$ cat src/rtl/bip_debug_tx_if.sv
// -----------------------------------------------------------------------------
// bip_debug_tx_if
// Byte-stream valid/ready link between the debug exporter and its sink
// (normally a UART transmitter).
//   tx_data  : byte offered by the master
//   tx_valid : tx_data holds a byte to transfer
//   tx_ready : sink accepts a byte on this clock edge
// A byte moves on every rising edge where tx_valid && tx_ready.
// -----------------------------------------------------------------------------
interface bip_debug_tx_if #(
  parameter int NB_BYTE = 8
);
  logic [NB_BYTE-1:0] tx_data;
  logic               tx_valid;
  logic               tx_ready;

  modport master (
    output tx_data,
    output tx_valid,
    input  tx_ready
  );

  modport slave (
    input  tx_data,
    input  tx_valid,
    output tx_ready
  );
endinterface

$ cat src/rtl/bip_debug_tx.sv
// -----------------------------------------------------------------------------
// bip_debug_tx
// Debug/export stage sitting after the BIP processor. It keeps the CPU enabled
// until a HALT opcode is fetched, then freezes the CPU, snapshots the cycle
// counter, PC and accumulator, and sends them as an 8-byte frame:
//   A5 | cnt_hi | cnt_lo | pc_hi | pc_lo | acc_hi | acc_lo | xor(bytes 1..6)
// The CPU stays frozen in DONE until i_restart.
//
// Ports
//   i_clk      : clock, rising edge
//   i_rst      : asynchronous reset, active low
//   i_opcode   : opcode of the current instruction
//   i_counter  : executed-cycle counter
//   i_pc       : program counter
//   i_acc      : accumulator
//   i_restart  : leave DONE and resume the CPU
//   tx         : byte stream (master side): tx_data / tx_valid / tx_ready
//   o_cpu_en   : CPU clock-enable
//   o_busy     : frame being transmitted
//   o_done     : frame fully sent, CPU frozen
// All outputs come straight from flip-flops.
// -----------------------------------------------------------------------------
module bip_debug_tx #(
  parameter int                 NB_OPCODE    = 5,
  parameter int                 NB_ADDR      = 11,
  parameter int                 RAM_WIDTH    = 16,
  parameter int                 NB_BYTE      = 8,
  parameter logic [NB_OPCODE-1:0] HALT_OPCODE = 5'b00000,
  parameter logic [7:0]         FRAME_HEADER = 8'hA5
) (
  input  logic                 i_clk,
  input  logic                 i_rst,
  input  logic [NB_OPCODE-1:0] i_opcode,
  input  logic [NB_ADDR-1:0]   i_counter,
  input  logic [NB_ADDR-1:0]   i_pc,
  input  logic [RAM_WIDTH-1:0] i_acc,
  input  logic                 i_restart,
  bip_debug_tx_if.master       tx,
  output logic                 o_cpu_en,
  output logic                 o_busy,
  output logic                 o_done
);

  typedef enum logic [1:0] {
    ST_ARM  = 2'd0,
    ST_RUN  = 2'd1,
    ST_SEND = 2'd2,
    ST_DONE = 2'd3
  } state_t;

  state_t               r_state, w_state_nxt;
  logic [2:0]           r_idx, w_idx_nxt;
  logic [NB_ADDR-1:0]   r_cnt, w_cnt_nxt;
  logic [NB_ADDR-1:0]   r_pc, w_pc_nxt;
  logic [RAM_WIDTH-1:0] r_acc, w_acc_nxt;

  logic [NB_BYTE-1:0]   r_tx_data, w_tx_data_nxt;
  logic                 r_tx_valid, w_tx_valid_nxt;
  logic                 r_cpu_en, w_cpu_en_nxt;
  logic                 r_busy, w_busy_nxt;
  logic                 r_done, w_done_nxt;

  logic                 w_xfer;

  // Frame byte selected by index, built from snapshot values only. Fields are
  // zero-extended to 16 bits so the high bytes carry the unused bits as 0.
  function automatic logic [7:0] frame_byte(
    input logic [2:0]           idx,
    input logic [NB_ADDR-1:0]   cnt,
    input logic [NB_ADDR-1:0]   pc,
    input logic [RAM_WIDTH-1:0] acc
  );
    logic [15:0] c16, p16, a16;
    logic [7:0]  b;
    c16 = 16'(cnt);
    p16 = 16'(pc);
    a16 = 16'(acc);
    case (idx)
      3'd0:    b = FRAME_HEADER;
      3'd1:    b = c16[15:8];
      3'd2:    b = c16[7:0];
      3'd3:    b = p16[15:8];
      3'd4:    b = p16[7:0];
      3'd5:    b = a16[15:8];
      3'd6:    b = a16[7:0];
      default: b = c16[15:8] ^ c16[7:0] ^ p16[15:8] ^ p16[7:0] ^ a16[15:8] ^ a16[7:0];
    endcase
    return b;
  endfunction

  // Handshake judged on the registered valid, so ready alone never advances.
  assign w_xfer = r_tx_valid && tx.tx_ready;

  // State and registered outputs
  always_ff @(posedge i_clk or negedge i_rst) begin
    if (!i_rst) begin
      r_state    <= ST_ARM;
      r_idx      <= '0;
      r_cnt      <= '0;
      r_pc       <= '0;
      r_acc      <= '0;
      r_tx_data  <= '0;
      r_tx_valid <= 1'b0;
      r_cpu_en   <= 1'b0;
      r_busy     <= 1'b0;
      r_done     <= 1'b0;
    end else begin
      r_state    <= w_state_nxt;
      r_idx      <= w_idx_nxt;
      r_cnt      <= w_cnt_nxt;
      r_pc       <= w_pc_nxt;
      r_acc      <= w_acc_nxt;
      r_tx_data  <= w_tx_data_nxt;
      r_tx_valid <= w_tx_valid_nxt;
      r_cpu_en   <= w_cpu_en_nxt;
      r_busy     <= w_busy_nxt;
      r_done     <= w_done_nxt;
    end
  end

  // Next-state logic
  always_comb begin
    w_state_nxt = r_state;
    w_idx_nxt   = r_idx;
    w_cnt_nxt   = r_cnt;
    w_pc_nxt    = r_pc;
    w_acc_nxt   = r_acc;
    case (r_state)
      // One cycle that swallows the all-zero opcode memory shows in reset.
      ST_ARM: w_state_nxt = ST_RUN;
      ST_RUN: begin
        if (i_opcode == HALT_OPCODE) begin
          w_state_nxt = ST_SEND;
          w_idx_nxt   = 3'd0;
          w_cnt_nxt   = i_counter;
          w_pc_nxt    = i_pc;
          w_acc_nxt   = i_acc;
        end
      end
      ST_SEND: begin
        if (w_xfer) begin
          w_idx_nxt = r_idx + 3'd1;
          if (r_idx == 3'd7) w_state_nxt = ST_DONE;
        end
      end
      ST_DONE: begin
        if (i_restart) w_state_nxt = ST_RUN;
      end
      default: w_state_nxt = ST_ARM;
    endcase
  end

  // Output logic: decoded from the next state so the flops present the
  // values belonging to the state being entered on this edge.
  always_comb begin
    w_tx_valid_nxt = (w_state_nxt == ST_SEND);
    w_busy_nxt     = (w_state_nxt == ST_SEND);
    w_cpu_en_nxt   = (w_state_nxt == ST_RUN);
    w_done_nxt     = (w_state_nxt == ST_DONE);
    w_tx_data_nxt  = '0;
    if (w_state_nxt == ST_SEND)
      w_tx_data_nxt = NB_BYTE'(frame_byte(w_idx_nxt, w_cnt_nxt, w_pc_nxt, w_acc_nxt));
  end

  assign tx.tx_data  = r_tx_data;
  assign tx.tx_valid = r_tx_valid;
  assign o_cpu_en    = r_cpu_en;
  assign o_busy      = r_busy;
  assign o_done      = r_done;

endmodule

$ cat src/flat_wrapper.sv
// flat-port wrapper written by rule: the top's interface ports become plain ports
module bip_debug_tx_flat 
#(
  parameter int                 NB_OPCODE    = 5,
  parameter int                 NB_ADDR      = 11,
  parameter int                 RAM_WIDTH    = 16,
  parameter int                 NB_BYTE      = 8,
  parameter logic [NB_OPCODE-1:0] HALT_OPCODE = 5'b00000,
  parameter logic [7:0]         FRAME_HEADER = 8'hA5
)
  (i_clk, i_rst, i_opcode, i_counter, i_pc, i_acc, i_restart, o_cpu_en, o_busy, o_done, tx_tx_data, tx_tx_valid, tx_tx_ready);
  bip_debug_tx_if #(.NB_BYTE(NB_BYTE)) tx_i ();
  input  logic i_clk;
  input  logic i_rst;
  input  logic [NB_OPCODE-1:0] i_opcode;
  input  logic [NB_ADDR-1:0] i_counter;
  input  logic [NB_ADDR-1:0] i_pc;
  input  logic [RAM_WIDTH-1:0] i_acc;
  input  logic i_restart;
  output logic o_cpu_en;
  output logic o_busy;
  output logic o_done;
  output wire logic [$bits(tx_i.tx_data)-1:0] tx_tx_data;
  output wire logic [$bits(tx_i.tx_valid)-1:0] tx_tx_valid;
  input wire logic [$bits(tx_i.tx_ready)-1:0] tx_tx_ready;
  assign tx_tx_data = tx_i.tx_data;
  assign tx_tx_valid = tx_i.tx_valid;
  assign tx_i.tx_ready = tx_tx_ready;
  bip_debug_tx #(.NB_OPCODE(NB_OPCODE), .NB_ADDR(NB_ADDR), .RAM_WIDTH(RAM_WIDTH), .NB_BYTE(NB_BYTE), .HALT_OPCODE(HALT_OPCODE), .FRAME_HEADER(FRAME_HEADER)) u_core (.i_clk(i_clk), .i_rst(i_rst), .i_opcode(i_opcode), .i_counter(i_counter), .i_pc(i_pc), .i_acc(i_acc), .i_restart(i_restart), .tx(tx_i), .o_cpu_en(o_cpu_en), .o_busy(o_busy), .o_done(o_done));
endmodule
$ cat config.mk
export PLATFORM = ihp-sg13g2
export DESIGN_NAME = bip_debug_tx_flat
export DESIGN_NICKNAME = d
export VERILOG_FILES = /design/src/rtl/bip_debug_tx_if.sv /design/src/rtl/bip_debug_tx.sv /design/src/flat_wrapper.sv
export SDC_FILE = /design/constraint.sdc
export NUM_CORES = 1
export LEC_CHECK = 0
export ABC_AREA = 1
export BUFFER_PORTS_ARGS = -buffer_cell sg13g2_buf_4
export CELL_PAD_IN_SITES_DETAIL_PLACEMENT = 2
export CELL_PAD_IN_SITES_GLOBAL_PLACEMENT = 2
export CORE_MARGIN = 22
export CORE_UTILIZATION = 28
export CTS_CLUSTER_DIAMETER = 150
export CTS_CLUSTER_SIZE = 5
export DETAILED_ROUTE_END_ITERATION = 16
export HOLD_SLACK_MARGIN = 0.15
export PLACE_DENSITY = 0.75
export SYNTH_ARGS = -nofsm -noshare
export SYNTH_HDL_FRONTEND = slang
export SYNTH_SLANG_ARGS = --single-unit
$ cat constraint.sdc
create_clock -name i_clk -period 1.29 [get_ports i_clk]
set_clock_uncertainty 0.1 [all_clocks]
set_input_delay 0.0645 -clock i_clk [delete_from_list [all_inputs] [get_ports i_clk]]
set_output_delay 0.0645 -clock i_clk [all_outputs]
set_load 0.005 [all_outputs]
==> flow_results.org <==
** Finish
- The multi-input combinational cells in the finished layout cover a total of between 0.002 and 0.003 sq mm.
- Compared with the post-synthesis result, the final layout area differs by 51.96%.
- Final net count :: between 600 and 700
- With fillers left out, the area of the finished cells amounts to between 0.008 and 0.009 sq mm.
- The number of antenna diodes in the final layout is 0.
- The filler cells instantiated in the layout total ~1,300.
- Count of non-filler cells in the finished layout :: between 500 and 600
- The sequential cells in the finished layout cover a total of between 0.002 and 0.003 sq mm.
- Share of post-route cells with drive strength above 1 :: between 20% and 30%

** Timing
- Setup total negative slack on the finished layout was measured at -1.812 ns.
- Slew at the pin closest to its max-slew limit :: ~0.21 ns
- Final count of negative-setup-slack endpoints :: 8
- Timing would allow up to 651.6 MHz.
- Hold Slack :: 0.1561 ns
- Setup repair after global routing could not meet its margin everywhere.
- After layout, the worst setup slack is -0.2446 ns.
- Number of failing hold endpoints at the final stage :: 0
- Tightest slew margin relative to the limit :: 91.58%
- The max-fanout violation count is 0.
- Final clock period utilization by the worst path :: 119.0%
- The final count of pins violating max slew is 0.
- Counting I/O delays and the setup requirement, the final critical path takes ~1.5 ns.

** Setup path
- Traced cell by cell, the critical path runs through buf_2 -> nand2_2 -> nor3_2 -> nand2_2 -> nand2_2 -> nand2_2 -> buf_2 -> nor2_2 -> buf_2 -> nand2_1 -> nand2_1 -> nor2_1 -> a21oi_1.
- Worst R2R Path Depth :: 13
- In this run the critical register-to-register path is launched from u_core.r_state[1].
- The cell that appears most often on the critical path is nand2_2.
- Highest fanout seen on the critical path :: 5
- Data required, critical path :: between 1 and 1.5 ns
- The worst setup path is captured at a register.
- For this run, the slowest stage of the critical path takes 0.19 ns.
- Startpoint Class :: register
- Critical path startpoint :: u_core.r_state[1]
- Data arrives at the worst endpoint at between 1 and 1.5 ns.
- Cell family with most CP delay :: simple AND/OR/NAND/NOR gates
- The critical path in this run is classified as register to register.
- Endpoint of the most critical register-to-register path :: u_core.tx.tx_data[3]
- The largest individual stage delay along the critical path comes from the cell dfrbpq_2.
- Worst Path Buf+Inv :: 3
- The worst register-to-register path has a setup slack of -0.24 ns.

** Global route
- The number of antenna violations at the first check in global routing came to 0.
- All-layer global routing usage :: between 6 and 7%
- Entering global routing, the biggest net connects 9 pins.
- Summed over all layers, the global routing overflow is 0.
- Global-route wire length before repair :: ~24,000 um
- The number of global-route vias before repair came to around 3,500.

** Power and ir drop
- Internal Dissipation :: approximately 0.0042 W
- Highest ir drop seen on vdd :: approximately 28 mV
- Registers are responsible for 48.4% of the overall power.
- Sw Share :: a little over a quarter
- Clock power frac :: 17.7%
- In this run the power density over the cells is 692.7 mW/mm^2.
- In this run the power spent charging and discharging nets is approximately 0.0016 W.
- Cell leakage power :: 715.1 nW
- Design Power :: approximately 0.0057 W
- The share of total power dissipated in combinational logic is between 30% and 40%.

** Clock tree
- In this run the clock root is driven by a buf_8.
- Count of H-tree levels built during CTS :: 3
- TritonCTS built the clock tree.
- Buffers inserted during clock tree synthesis total 9.
- Clock-pin slew on the worst setup and hold paths :: approximately 0.03 ns
- The clock passes through at most 2 buffers.
- For the worst-skew pair, the clock arrives at the later sink with an insertion delay of roughly 0.18 ns.
- The tree built by TritonCTS fans out to 54 sinks.

** Synthesis
- Portion of the post-synthesis area used by sequential elements :: between 40% and 50%
- Xor and xnor fraction of the mapped netlist area :: roughly 6.1%
- Complex-gate fraction of the synthesized area :: ~4.5%
- The cell count after synthesis came out at ~380.
- Post-Synthesis Net Count :: around 430
- Synthesized area per cell :: between 10 and 15 sq um
- Fraction of synthesized area in multiplexers :: roughly 4%
- Basic-gate share of the synthesized area counting and, or, nand and nor cells :: 30.71%
- After synthesis, the netlist uses 24 different library cells.
- Dominant combinational cell family by area after synthesis :: simple AND/OR/NAND/NOR gates
- Warnings from Yosys :: 1
- The synthesized netlist occupies a cell area of around 0.0055 sq mm.
- Synthesis inferred 54 register bits.

** Min path
- The worst hold path begins at i_counter[8].
- Worst min-delay path category :: primary input to register
- Min-Delay Endpoint :: u_core.r_cnt[8]
- Cell count of the worst hold path :: 4

** Floorplan
- Overall die area :: 0.03370 sq mm
- The floorplan step set the die height to roughly 180 um.
- The design received a total of 0 well taps at floorplan.
- Number of placement rows :: 36
- Number of top-level design ports :: roughly 60
- Once the floorplan was initialized, standard cells occupied about 29% of the core.
- Die width :: 183.6 um
- Placeable core area :: around 0.019 sq mm

** Drt
- The routed design uses 6194 um of Metal3 wire.
- After detailed routing, the average wire length per cell comes to around 26 um.
- Sum of routed wire segments on Metal2 :: between 8000 and 9000 um
- Detail Route Antenna Nets :: 0
- Average vias per placed instance :: between 5 and 6
- The first routing iteration left between 150 and 200 violations.
- The first detailed-routing pass took 4 iterations.
- Drt total wl :: 15,270 um
- Via total after detailed routing :: 3,098
- After detailed routing, the Metal4 layer carries roughly 230 um of wire.
- In the routed design, unresolved DRC markers number 0.

** Run
- Max-cap violations in this run came to 0.

** Placed design
- # placed instances :: 531
- The wire-length estimate of the detail-placed layout is around 12,000 um.
- The placed instances occupy a cell area of between 0.007 and 0.008 sq mm.
- Number of buffers inserted by port buffering :: 58
- Routability-driven placement finished with a final weighted congestion of 0.5095.

** Run status
- Outcome :: finished with violations
- The final reports fail on negative setup slack.
routing by layer:
metal / part of all wire (%) / vias up / track usage [%]
Metal5: 0 / - / 0
Metal4: 1.5 / 0 / 0
Metal3: 41 / 36 / 9.221
Metal2: 58 / 1395 / 16.93
Metal1: - / 1667 / -
final cells by class:
class,count,share of cell area (%)
clock buffers,14,2.999
clock inverters,2,0.1313
inverters,47,3.415
multi-input cells,272,31.96
flip-flops and latches,54,31.96
repair buffers,205,29.53
worst min-delay path: cells and delay by family:
family	cells	cell delay [ns]
simple gates	2	0.16
buf+inv	2	0.17
logic make-up (layout without fill, tap and decap cells):
logic type             count (synthesis)  in the layout
AND/OR/NAND/NOR                      211            211
buffers and inverters                 56            268
flip-flops                            54             54
AO/OA/AOI/OAI                         26             26
XOR/XNOR                              23             23
multiplexers                          12             12
power groups by stage:
stage	Sequential (W)	Combinational, W	Clock (W)
2_1_floorplan	0.00277	0.00101	0
3_3_place_gp	0.00278	0.00158	0
3_5_place_dp	0.00280	0.00167	0
4_1_cts	0.00278	0.00186	0.00103
5_1_grt	0.00280	0.00216	0.00109
6_report	0.00278	0.00195	0.00102
registers in the layout, summed over array words and instances, names as in the netlist:
register / flops
u_core.o_cpu_en: 1
u_core.r_cnt: 11
u_core.tx.tx_data: 8
u_core.o_done: 1
u_core.r_idx: 3
u_core.tx.tx_valid: 1
u_core.r_acc: 16
u_core.r_state: 2
u_core.r_pc: 11
synthesized netlist by cell type:
| cell type | n | share of area (%) |
|---|---|---|
| xnor2_1 | 19 | 5.1 |
| a21oi_2 | 1 | 0.27 |
| a22oi_1 | 1 | 0.20 |
| and2_1 | 1 | 0.17 |
| xor2_1 | 4 | 1.1 |
| a21oi_1 | 8 | 1.3 |
| dfrbpq_1 | 54 | 49 |
| nand3b_1 | 1 | 0.23 |
| inv_2 | 1 | 0.13 |
| nor3_2 | 2 | 0.60 |
| o21ai_1 | 16 | 2.7 |
| nand2_1 | 126 | 17 |
| nor2b_1 | 4 | 0.67 |
| buf_2 | 5 | 0.83 |
| nor2_2 | 1 | 0.20 |
| nand2_2 | 4 | 0.80 |
| inv_1 | 46 | 4.6 |
| nand2b_1 | 14 | 2.3 |
| nor3_1 | 3 | 0.50 |
| buf_1 | 3 | 0.40 |
| nor2_1 | 21 | 2.8 |
| mux2_1 | 12 | 4.0 |
| buf_4 | 1 | 0.27 |
| nand3_1 | 34 | 5.7 |
through the flow:
stage | util [%] | worst slack, ns
after floorplan | - | -0.1110
after global routing | 43.75 | -0.3518
final | 43.75 | -0.2446
after CTS | 43.10 | -0.2255
after detailed placement | 37.62 | -0.2804
after global placement | 37.62 | -0.2052
layout by cell type, fill, tap and decap left out:
cell type,count
buf_4,62
buf_8,18
nand2b_2,1
buf_2,20
nor2b_2,1
nand3b_1,1
buf_1,83
dfrbpq_2,2
nand3_1,34
nor3_2,4
xor2_1,4
a21oi_2,3
inv_1,42
nor2b_1,3
and2_1,1
inv_4,4
nand2_1,92
o21ai_1,16
dlygate4sd3_1,36
a22oi_1,1
nand2b_1,13
nor2_1,15
nand2_2,38
mux2_1,12
a21oi_1,6
nor3_1,1
dfrbpq_1,52
inv_2,3
xnor2_1,19
nor2_2,7
repair_timing:
action	4_1_cts	5_1_grt
endpoints found under the hold margin	39	0
hold buffers	36	0
cloned	0	0
setup buffers	7	4
resized for setup	33	24
pin swaps	12	17
setup endpoints to repair	8	12
worst max path at each step:
stage | to | slack, ns | depth (start not counted)
final | u_core.tx.tx_data[3] | -0.24 | 13
after global routing | u_core.tx.tx_data[5] | -0.35 | 13
after CTS | u_core.tx.tx_data[0] | -0.23 | 15
after detailed placement | u_core.tx.tx_data[7] | -0.28 | 10
after global placement | u_core.tx.tx_data[7] | -0.21 | 12
after floorplan | u_core.tx.tx_data[5] | -0.11 | 12
No activity file was read; power rests on OpenSTA's default activity.
